[src/rtl/serial_parity_pkg.sv]
// rtl/serial_parity_pkg.sv - shared types and line constants for the serial parity link
package serial_parity_pkg;

    typedef enum logic [2:0] {
        IDLE,
        DATA,
        PARITY,
        STOP,
        BREAK
    } rx_state_t;

    localparam logic START_BIT  = 1'b0;
    localparam logic STOP_BIT   = 1'b1;
    localparam logic IDLE_LEVEL = 1'b1;

endpackage

[src/rtl/parity_acc.sv]
// rtl/parity_acc.sv - 1-bit XOR parity accumulator with synchronous clear
module parity_acc (
    input  logic clk,
    input  logic rst_n,
    input  logic clr,
    input  logic en,
    input  logic d,
    output logic acc
);

    // clear wins over enable; enable folds the next bit into the running XOR
    always_ff @(posedge clk or negedge rst_n) begin
        if (!rst_n) begin
            acc <= 1'b0;
        end else if (clr) begin
            acc <= 1'b0;
        end else if (en) begin
            acc <= acc ^ d;
        end
    end

endmodule

[src/rtl/serial_parity_rx.sv]
// rtl/serial_parity_rx.sv - serial frame receiver with XOR parity and stop-bit check
module serial_parity_rx
    import serial_parity_pkg::*;
#(
    parameter int DATA_W     = 8,
    parameter bit PARITY_ODD = 1'b0
) (
    input  logic              clk,
    input  logic              rst_n,
    input  logic              rx_in,
    input  logic              bit_en,
    output logic [DATA_W-1:0] data_out,
    output logic              data_valid,
    output logic              parity_err,
    output logic              frame_err,
    output logic              busy
);

    localparam int CW = $clog2(DATA_W + 1);

    rx_state_t         state;
    logic [CW-1:0]     count;
    logic [DATA_W-1:0] sreg;
    logic              perr;
    logic              acc;
    logic              acc_clr;
    logic              acc_en;

    // accumulator restarts on the start bit and absorbs only data bits
    assign acc_clr = bit_en && (state == IDLE) && (rx_in == START_BIT);
    assign acc_en  = bit_en && (state == DATA);

    parity_acc u_acc (
        .clk   (clk),
        .rst_n (rst_n),
        .clr   (acc_clr),
        .en    (acc_en),
        .d     (rx_in),
        .acc   (acc)
    );

    assign busy = (state != IDLE);

    // frame FSM: advances only on bit strobes; results are published the cycle after the stop sample
    always_ff @(posedge clk or negedge rst_n) begin
        if (!rst_n) begin
            state      <= IDLE;
            count      <= '0;
            sreg       <= '0;
            perr       <= 1'b0;
            data_out   <= '0;
            data_valid <= 1'b0;
            parity_err <= 1'b0;
            frame_err  <= 1'b0;
        end else begin
            data_valid <= 1'b0;
            if (bit_en) begin
                case (state)
                    IDLE: begin
                        if (rx_in == START_BIT) begin
                            state <= DATA;
                            count <= '0;
                            sreg  <= '0;
                        end
                    end
                    DATA: begin
                        sreg  <= sreg | (DATA_W'(rx_in) << count);
                        count <= count + 1'b1;
                        if (count == CW'(DATA_W - 1)) begin
                            state <= PARITY;
                        end
                    end
                    PARITY: begin
                        perr  <= acc ^ rx_in ^ PARITY_ODD;
                        state <= STOP;
                    end
                    STOP: begin
                        data_out   <= sreg;
                        parity_err <= perr;
                        frame_err  <= ~rx_in;
                        data_valid <= 1'b1;
                        state      <= (rx_in == STOP_BIT) ? IDLE : BREAK;
                    end
                    BREAK: begin
                        if (rx_in == STOP_BIT) begin
                            state <= IDLE;
                        end
                    end
                    default: state <= IDLE;
                endcase
            end
        end
    end

endmodule

[config.mk]
export PLATFORM = asap7
export DESIGN_NAME = serial_parity_rx
export DESIGN_NICKNAME = d
export VERILOG_FILES = /design/src/rtl/serial_parity_pkg.sv /design/src/rtl/parity_acc.sv /design/src/rtl/serial_parity_rx.sv
export SDC_FILE = /design/constraint.sdc
export NUM_CORES = 1
export LEC_CHECK = 0
export ABC_AREA = 1
export BUFFER_PORTS_ARGS = -buffer_cell BUFx2_ASAP7_75t_R
export CAP_MARGIN = 20
export CORE_UTILIZATION = 40
export CORNER = WC
export CTS_CLUSTER_DIAMETER = 50
export DETAILED_ROUTE_END_ITERATION = 16
export HOLD_SLACK_MARGIN = 5.0
export PLACE_DENSITY_LB_ADDON = 0.08
export SLEW_MARGIN = 20
export SYNTH_ARGS = -nofsm -noshare
export SYNTH_HDL_FRONTEND = slang
export SYNTH_HIERARCHICAL = 1
export SYNTH_MINIMUM_KEEP_SIZE = 0
export SYNTH_SLANG_ARGS = --single-unit
export TNS_END_PERCENT = 50
[constraint.sdc]
# times in ps, capacitances in fF
create_clock -name clk -period 1020 [get_ports clk]
set_input_delay 51 -clock clk [delete_from_list [all_inputs] [get_ports clk]]
set_output_delay 51 -clock clk [all_outputs]
set_load 5 [all_outputs]
==> metrics.md, run 1 <==
| Metric | Value |
|---|---|
| Global route overflow | 0 |
| Final ANT Viol Nets | 0 |
| Final wirelength | 350 um |
| Slew @ Worst Pin | 187 ps |
| Dpl hpwl | 282 um |
| Peak Freq | 2.36 GHz |
| Most common cell in the netlist | DFFASRHQNx1 |
| Hold Crit Class | primary input to asynchronous set/reset pin |
| Reg power frac | 0.389 |
| Die Y | 9.74 um |
| IO Pins | 16 |
| Total CTS buffers | 3 |
| Layout cell share with drive strength beyond 1 | 0.217 |
| Leakage power | 233 nW |
| Clock share of power | 0.071 |
| Count of cell types in the netlist | 27 |
| Die W | 9.74 um |
| Yosys top cell area share | 0.443 |
| Clock Pin Slew Worst Setup and Hold Paths | 69 ps |
| Synth-to-layout area growth | 14.2% |
| Final #Nets | 209 |
| Rel. slew slack | 0.416 |
| First-pass GRT wire length | 604 um |
| N_diodes | 0 |
| Clock sink total | 28 |
| Setup crit start kind | flop |
| Routability Congestion | 0.511 |
| Peak supply drop | 0.958 mV |
| Clock skew | 7.47 ps |
| Drt pass-1 iters | 2 |
| Final setup fails | 0 |
| Status | completed |
| Post-Syn Area | 24.0 sq um |
| Sw power | 63.0 uW |
| Via/cell ratio | 5.28 |
| Period minus WS final | 424 ps |
| Final worst-path cycle share | 0.416 |
| Fin. max-slew vios | 0 |
| Initial core utilization | 0.413 |
| Drt drc | 0 |
| Cell accounting for the most synthesized area | DFFASRHQNx1 |
| Port bufs | 15 |
| WP data required | 969 ps |
| Number of synthesis warnings | 33 |
| Critical Path AT | 373 ps |
| PwrDens | 4890 nW/um^2 |
| Wire per inst | 1.35 um |
| Placed instance area | 27.1 sq um |
| Buffer depth of the longest clock path | 2 |
| CTS Root Cell | BUFx2 |
| # Post-CTS Setup Buffers | 0 |
| Row count | 28 |
| Largest net degree at the start of global routing | 29 |
| Core ar. | 58.0 sq um |
| Ys flop type | DFFASRHQNx1 |
| H-tree depth | 1 |
| Total power | 134 uW |
| CTS tree | built |
| CP Capture Type | primary output |
| Syn Inst Count | 163 |
| Yosys reg bits | 28 |
| Total track usage | 0.0486 |
| Die ar. | 94.9 sq um |
| Combinational Power Share | 0.540 |
| Vias in the first global route | 1384 |
| Initial drt markers | 20 |
| Mapped Avg Cell Area | 0.147 sq um |
| Number of max-cap violations | 0 |
| Power Internal | 70.5 uW |
| Hold Fails Final Rpt | 0 |
| Setup_tns | 0 ps |
| Commonest cells post-synth | DFFASRHQNx1 (28), INVx1 (27), NAND2x1 (23) |
| Worst-Skew Late Latency | 75 ps |
| Final instance area | 27.4 sq um |
| Footprint of the multi-input gates | 11.1 sq um |
| Switching Share | 0.471 |
| Unrepaired setup endpoints after global routing | no |
| DR vias | 1367 |
| Crit path max fanout | 7 |
| FILL cells | 315 |
| Sequential share of the synthesized area | 0.443 |
| Register Area | 10.6 sq um |
| Async S/R FF share, synth | 1.00 |
| Ranking of synthesized cells by area | DFFASRHQNx1 (44%), OAI21x1 (10%), NAND2x1 (8.4%), INVx1 (4.9%), AOI21x1 (4.4%) |
| WS Path Type | flop to primary output |
layout by cell type, fill, tap and decap left out, types with 6 or more instances in the layout:
cell type and count:
NAND2x1 23, OAI21x1 21, BUFx2 19, NOR2x1 8, OAI22x1 6, AND2x2 7
AOI21x1 9, TIEHIx1 28, INVx1 27, DFFASRHQNx1 28
logic make-up (layout without fill, tap and decap cells):
family	Yosys count	count (layout)	synth area share
AOI/OAI and AO/OA	38	38	0.193
buffers and inverters	35	49	0.0906
DFF	28	28	0.443
xor gates and xnor gates	4	4	0.0268
other	2	28	0.00365
and+or+nand+nor	56	56	0.243
final timing paths:
path,startpoint,endpoint,slack [ps],depth (start not counted)
max,state[2],busy,596,3
min,rst_n,state[1],16,2
max reg2reg,state[1],data_out[3],629,5
min reg2reg,sreg[2],data_out[2],80,1
max in group asynchronous,rst_n,sreg[6],954,2
min in group clk,bit_en,data_valid,18,2
state kept, by name (all words and copies together), names as in the netlist:
name and flops:
count 4, sreg 8, data_out 8, u_acc/acc 1, data_valid 1, parity_err 1
perr 1, state 3, frame_err 1
timing repair:
item | in CTS | in global routing
hold buffers | 1 | 0
endpoints found under the setup margin | 0 | 0
hold endpoints to repair | 28 | 0
resized for setup | 0 | 0
worst max-delay path: stages (launching register included):
cell and delay [ps]:
DFFASRHQNx1 152, AND2x4 59, NAND2x2 29, BUFx2 56
per-stage QoR:
step | setup slack, ps | utilization | std cells | hold slack [ps]
after floorplan | 659 | - | 189 | 22.8
after global placement | 642 | 0.467 | 255 | 82.3
after detailed placement | 639 | 0.467 | 255 | 82.7
after CTS | 591 | 0.472 | 259 | 15.2
after global routing | 580 | 0.472 | 259 | 13.2
final | 596 | 0.472 | 259 | 16.3
power by group through the flow:
stage | registers (mW) | clock network (mW) | logic (mW)
floorplan | 0.0499 | 0 | 0.0668
global placement | 0.0527 | 0 | 0.0723
detailed placement | 0.0530 | 0 | 0.0728
CTS | 0.0522 | 0.00986 | 0.0732
global route | 0.0529 | 0.0103 | 0.0763
finish | 0.0520 | 0.00953 | 0.0722
routing by layer:
metal / global-route usage / vias to the layer above / wire, um
M3: 0.102 / 26 / 176
M2: 0.107 / 770 / 155
M6: 0 / 0 / 0
M4: 0.0105 / 14 / 8
M7: 0 / - / 0
M1: - / 557 / -
M5: 0.0163 / 0 / 10
area by class of cell:
cell class | instances | share of cell area
multi-input cells | 98 | 0.405
flip-flops and latches | 28 | 0.388
well taps | 56 | 0.0596
inverters | 30 | 0.0522
tie cells | 28 | 0.0447
repair buffers | 16 | 0.0426
clock buffers | 3 | 0.00799
(Power assumes the default switching activity.)
==> run 2: changes to the inputs <==
clock period = 410 ps   (was 1020 ps; I/O delays follow)
==> run 2 against run 1 <==
Register-to-register slack lost 610 ps. Sequential power increased by 140%. Clock skew up 1.2 ps. Setup slack lost 570 ps. Global-route usage up 0.21 points. Critical endpoint is now data_out[3]. Largest cell class unchanged. Highest routed layer unchanged.
==> metrics.md, run 2 (synthesis results as in run 1) <==
| Metric | Value |
|---|---|
| PwrDens | 12100 nW/um^2 (+150%) |
| Final wirelength | 361 um (+3.1%) |
| Cell count along the critical path | 4 (+1) |
| Clock Pin Slew Worst Setup and Hold Paths | 71 ps (+2 ps) |
| Utilization after layout | 0.480 (+0.00780) |
| IO Pins | 16 (unchanged) |
| Most frequent cells in the layout | DFFASRHQNx1 (28), TIEHIx1 (28), INVx1 (27) |
| Worst Setup EP | data_out[3] |
| DR vias | 1381 (+1.0%) |
| Top flop regs | data_out: 8 flops, sreg: 8 flops, count: 4 flops |
| Clock sink total | 28 (unchanged) |
| Final ANT Viol Nets | 0 (unchanged) |
| Clock skew | 8.70 ps (+1.22 ps) |
| Drt pass-1 iters | 3 (+1) |
| Leakage power | 239 nW (+2.8%) |
| Final setup fails | 0 (unchanged) |
| N_diodes | 0 (unchanged) |
| First-pass GRT wire length | 625 um (+3.5%) |
| CP startpoint | state[2] |
| Worst-Skew Late Latency | 76 ps (about the same) |
| Status | completed |
| Peak supply drop | 2.15 mV (+120%) |
| Vias in the first global route | 1393 (+0.65%) |
| Hold Crit Class | primary input to asynchronous set/reset pin |
| Setup crit start kind | flop |
| CTS tree | built |
| Die W | 9.74 um (unchanged) |
| Crit path max fanout | 18 (+11) |
| Initial drt markers | 8 (-60%) |
| Layout cell share with drive strength beyond 1 | 0.239 (+0.0225) |
| Final worst-path cycle share | 0.949 |
| Dpl hpwl | 292 um (+3.6%) |
| Routability Congestion | 0.505 (-1.2%) |
| Drt drc | 0 (unchanged) |
| Die Y | 9.74 um (unchanged) |
| CTS Root Cell | BUFx2 |
| Footprint of the multi-input gates | 11.1 sq um (unchanged) |
| Synth-to-layout area growth | 16.1% |
| Critical path cell sequence | AND3x4 > NAND2x2 > NAND2x1 > OAI21x1 |
| Core ar. | 58.0 sq um (unchanged) |
| Register Area | 10.6 sq um (unchanged) |
| Fin. max-slew vios | 0 (unchanged) |
| Hold Fails Final Rpt | 0 (unchanged) |
| FF-to-FF Start | state[2] |
| WS Path Type | flop to flop |
| Via/cell ratio | 5.21 (-1.3%) |
| CP Capture Type | flop |
| Slowest-stage cell, CP | DFFASRHQNx1 |
| Total power | 337 uW (+150%) |
| FF-to-FF path depth | 4 (-1) |
| Global route overflow | 0 (unchanged) |
| Buffer depth of the longest clock path | 2 (unchanged) |
| Total track usage | 0.0507 (+0.00210) |
| Setup_tns | 0 ps (unchanged) |
| Unrepaired setup endpoints after global routing | no |
| R2R setup slack | 21 ps (-608 ps) |
| Reg2reg end | data_out[3] |
| Port bufs | 15 (unchanged) |
| Crit path buf inv count | 0 (-1) |
| Die ar. | 94.9 sq um (unchanged) |
| Row count | 28 (unchanged) |
| Total CTS buffers | 3 (unchanged) |
| Largest net degree at the start of global routing | 29 (unchanged) |
| Rel. slew slack | 0.427 (+0.0106) |
| Final #Nets | 215 (+2.9%) |
| Slew @ Worst Pin | 183 ps (-3.40 ps) |
| Period minus WS final | 389 ps |
| Slowest stage delay, CP | 152 ps (about the same) |
| Peak Freq | 2.57 GHz |
| Delay-heaviest family, CP | simple AND/OR/NAND/NOR gates |
| H-tree depth | 1 (unchanged) |
| Number of max-cap violations | 0 (unchanged) |
| FILL cells | 331 (+5.1%) |
| Wire per inst | 1.36 um (+0.81%) |
| WP data required | 454 ps (-515 ps) |
| Critical Path AT | 433 ps (+60 ps) |
| Initial core utilization | 0.413 (unchanged) |
run 2: cell types whose count changed in the layout (fill, tap and decap cells not counted), sizes merged:
cell / previous run / this run
BUF: 19 / 25
run 2: power breakdown:
part	leakage, nW	switching [mW]	total (mW)	internal (mW)
logic	176	0.115	0.188	0.0728
clock network	2.83	0.0178	0.0238	0.00597
registers	61.0	0.0260	0.126	0.0997
total	239	0.159	0.337	0.178
run 2: through the flow:
step                      setup slack, ps  instance area, sq um  instances  hold slack (ps)
after floorplan                      48.8                  25.1        189            -7.75
after global placement               33.0                  27.2        257             64.1
after detailed placement             26.6                  27.2        257             64.9
after CTS                            13.4                  27.7        264             11.3
after global routing                 6.28                  27.8        265             7.68
final                                20.8                  27.8        265             8.31
run 2: timing repair:
item | in CTS | in global routing
gates resized for setup | 0 | 0
hold buffers | 4 | 0
setup buffers | 0 | 1
endpoints found under the hold margin | 33 | 0
setup endpoints to repair | 0 | 3
run 2: how the worst min path moves through the flow:
| stage | end | slack (ps) | cells past startpoint |
|---|---|---|---|
| after floorplan | count[0] | -8 | 0 |
| after global placement | state[0] | 64 | 1 |
| after detailed placement | state[0] | 65 | 1 |
| final | state[0] | 8 | 3 |
| after CTS | data_valid | 11 | 3 |
| after global routing | data_valid | 8 | 3 |
run 2: worst min-delay path, cell delays in order:
cell and delay (ps):
BUFx2 19, BUFx2 22, BUFx2 86
run 2: final cells by class:
type,count,area share
inverter,30,0.0513
sequential,28,0.381
multi-input combinational,98,0.399
tie,28,0.0440
clock buffer,3,0.00786
timing repair buffer,22,0.0581
tap,56,0.0587
run 2: layer usage:
layer / global-route usage / routed length [um] / share of wire
M2: 0.110 / 141 / 0.39
M3: 0.106 / 189 / 0.52
M4: 0.0114 / 17 / 0.047
M5: 0.0185 / 12 / 0.033
M6: 0 / 0 / 0
M7: 0 / 0 / 0
==> run 3: changes to the inputs <==
HOLD_SLACK_MARGIN = 3.0   (was 5.0)
PLACE_DENSITY_LB_ADDON = unset   (was 0.08)
clock period = 470 ps   (was 410 ps; I/O delays follow)
==> run 3 against run 2 <==
Non-clock buffer count decreased by 3. Setup slack improved by 49 ps. Flip-flop and latch count unchanged. Count of clock-buffer cells in the layout increased by 1. Cell count decreased by 0.75%. Critical endpoint is now busy.
==> metrics.md, run 3 (synthesis results as in run 1) <==
| Metric | Value |
|---|---|
| Peak Freq | 2.50 GHz |
| Final setup fails | 0 (unchanged) |
| PwrDens | 10700 nW/um^2 (-12%) |
| FF-to-FF Start | state[1] |
| Status | completed |
| Clock Pin Slew Worst Setup and Hold Paths | 73 ps (+2 ps) |
| CTS tree | built |
| Reg power frac | 0.379 (+0.006) |
| Top sig layer | M5 |
| Routability Congestion | 0.519 (+2.7%) |
| Row count | 28 (unchanged) |
| Die Y | 9.74 um (unchanged) |
| Port bufs | 15 (unchanged) |
| Largest net degree at the start of global routing | 29 (unchanged) |
| Hold Crit Class | primary input to asynchronous set/reset pin |
| R2R setup slack | 72 ps (+51 ps) |
| Synth-to-layout area growth | 15.9% |
| Worst-Skew Late Latency | 77 ps (+2 ps) |
| First-pass GRT wire length | 642 um (+2.7%) |
| WL M4 | 13 um (-24%) |
| WP data required | 447 ps (-7 ps) |
| Total track usage | 0.0513 (+0.000525) |
| Setup crit start kind | flop |
| Final ANT Viol Nets | 0 (unchanged) |
| Hold Fails Final Rpt | 0 (unchanged) |
| DR WL M3 | 179 um (-5.3%) |
| Die W | 9.74 um (unchanged) |
| Total CTS buffers | 3 (unchanged) |
| Setup_tns | 0 ps (unchanged) |
| DR vias | 1417 (+2.6%) |
| Most frequent cells in the layout | DFFASRHQNx1 (28), TIEHIx1 (28), INVx1 (27) |
| Power Internal | 159 uW (-11%) |
| Dpl cells | 255 (-0.78%) |
| CTS Root Cell | BUFx2 |
| Slew @ Worst Pin | 189 ps (+5.49 ps) |
| Via/cell ratio | 5.39 (+3.4%) |
| Switching Share | 0.465 (-0.00560) |
| Layout cell share with drive strength beyond 1 | 0.232 (-0.00735) |
| Leakage power | 239 nW (-0.18%) |
| Wl on M2 | 151 um (+7.1%) |
| Final worst-path cycle share | 0.851 |
| Crit path max fanout | 7 (-11) |
| CP Capture Type | primary output |
| Peak supply drop | 2.19 mV (+1.8%) |
| Clock sink total | 28 (unchanged) |
| Clock share of power | 0.091 (+0.021) |
| Critical Path AT | 376 ps (-56 ps) |
| CTS resizes | 0 (unchanged) |
| Worst Setup EP | busy |
| Drt pass-1 iters | 2 (-1) |
| Core ar. | 58.0 sq um (unchanged) |
| H-tree depth | 1 (unchanged) |
| Rel. slew slack | 0.410 (-0.0171) |
| Initial core utilization | 0.413 (unchanged) |
| FILL cells | 294 (-11%) |
| Buffer depth of the longest clock path | 2 (unchanged) |
| Combinational Power Share | 0.530 (-0.027) |
| Fin. max-slew vios | 0 (unchanged) |
| Dpl hpwl | 279 um (-4.4%) |
| Die ar. | 94.9 sq um (unchanged) |
| Final wirelength | 355 um (-1.7%) |
| Number of max-cap violations | 0 (unchanged) |
| Reg2reg end | data_out[7] |
| N_diodes | 0 (unchanged) |
| Unrepaired setup endpoints after global routing | no |
| Period minus WS final | 400 ps |
| CP startpoint | state[2] |
| FF-to-FF path depth | 5 (+1) |
| Vias in the first global route | 1385 (-0.57%) |
| Global route overflow | 0 (unchanged) |
| Final #Nets | 212 (-1.4%) |
| Clock skew | 8.42 ps (-0.277 ps) |
| Final cell count without fillers | 263 (-0.75%) |
| Initial drt markers | 41 (+33) |
| Sw power | 138 uW (-13%) |
| Top flop regs | data_out: 8 flops, sreg: 8 flops, count: 4 flops |
| Wire per inst | 1.35 um (-0.91%) |
| Drt drc | 0 (unchanged) |
| IO Pins | 16 (unchanged) |
| WS Path Type | flop to primary output |
-- run 3: cell types whose count changed in the layout (fill, tap and decap cells not counted) --
cell,before,now
BUFx3,1,0
BUFx8,0,1
BUFx2,24,22
-- run 3: power by group through the flow --
stage | Clock [mW] | Sequential [mW] | Combinational [mW]
floorplan | 0 | 0.108 | 0.145
finish | 0.0271 | 0.113 | 0.158
detailed placement | 0 | 0.115 | 0.158
CTS | 0.0280 | 0.113 | 0.159
global route | 0.0291 | 0.115 | 0.167
global placement | 0 | 0.114 | 0.157
-- run 3: how the worst min path moves through the flow --
| stage | cells after the start | from | slack [ps] | to |
|---|---|---|---|---|
| floorplan | 0 | rst_n | -5 | count[0] |
| global route | 3 | bit_en | 9 | data_valid |
| finish | 3 | rst_n | 12 | state[1] |
| CTS | 3 | bit_en | 9 | data_valid |
| detailed placement | 1 | rst_n | 68 | state[1] |
| global placement | 1 | rst_n | 67 | state[1] |
-- run 3: routing by layer --
metal | global-route usage | up-vias
M1 | - | 564
M2 | 0.118 | 793
M3 | 0.102 | 45
M4 | 0.0114 | 15
M5 | 0.0180 | 0
M6 | 0 | 0
M7 | 0 | -
-- run 3: worst max-delay path, cell delays in order, from the launching register on --
cell	delay, ps
DFFASRHQNx1	152
AND2x4	59
NAND2x2	29
BUFx2	56
-- run 3: cell type report --
class	count	area, sq um	area share
multi-input combinational	98	11.1	0.399
sequential	28	10.6	0.382
tap	56	1.63	0.0588
inverter	30	1.43	0.0514
timing repair buffer	19	1.39	0.0499
tie	28	1.22	0.0441
clock buffer	4	0.394	0.0142
-- run 3: metrics by stage --
step | util | area, sq um | setup slack (ps) | power, mW | hold slack [ps]
finish | 0.479 | 27.8 | 70.1 | 0.297 | 11.6
global route | 0.479 | 27.8 | 53.3 | 0.311 | 9.50
CTS | 0.479 | 27.8 | 64.8 | 0.300 | 9.16
detailed placement | 0.467 | 27.1 | 84.1 | 0.273 | 68.3
global placement | 0.467 | 27.1 | 89.6 | 0.271 | 67.0
floorplan | - | 25.1 | 109 | 0.253 | -4.75
-- run 3: timing repair --
action	4_1_cts	5_1_grt
setup buffers	0	0
hold endpoints to repair	33	0
hold buffers	4	0
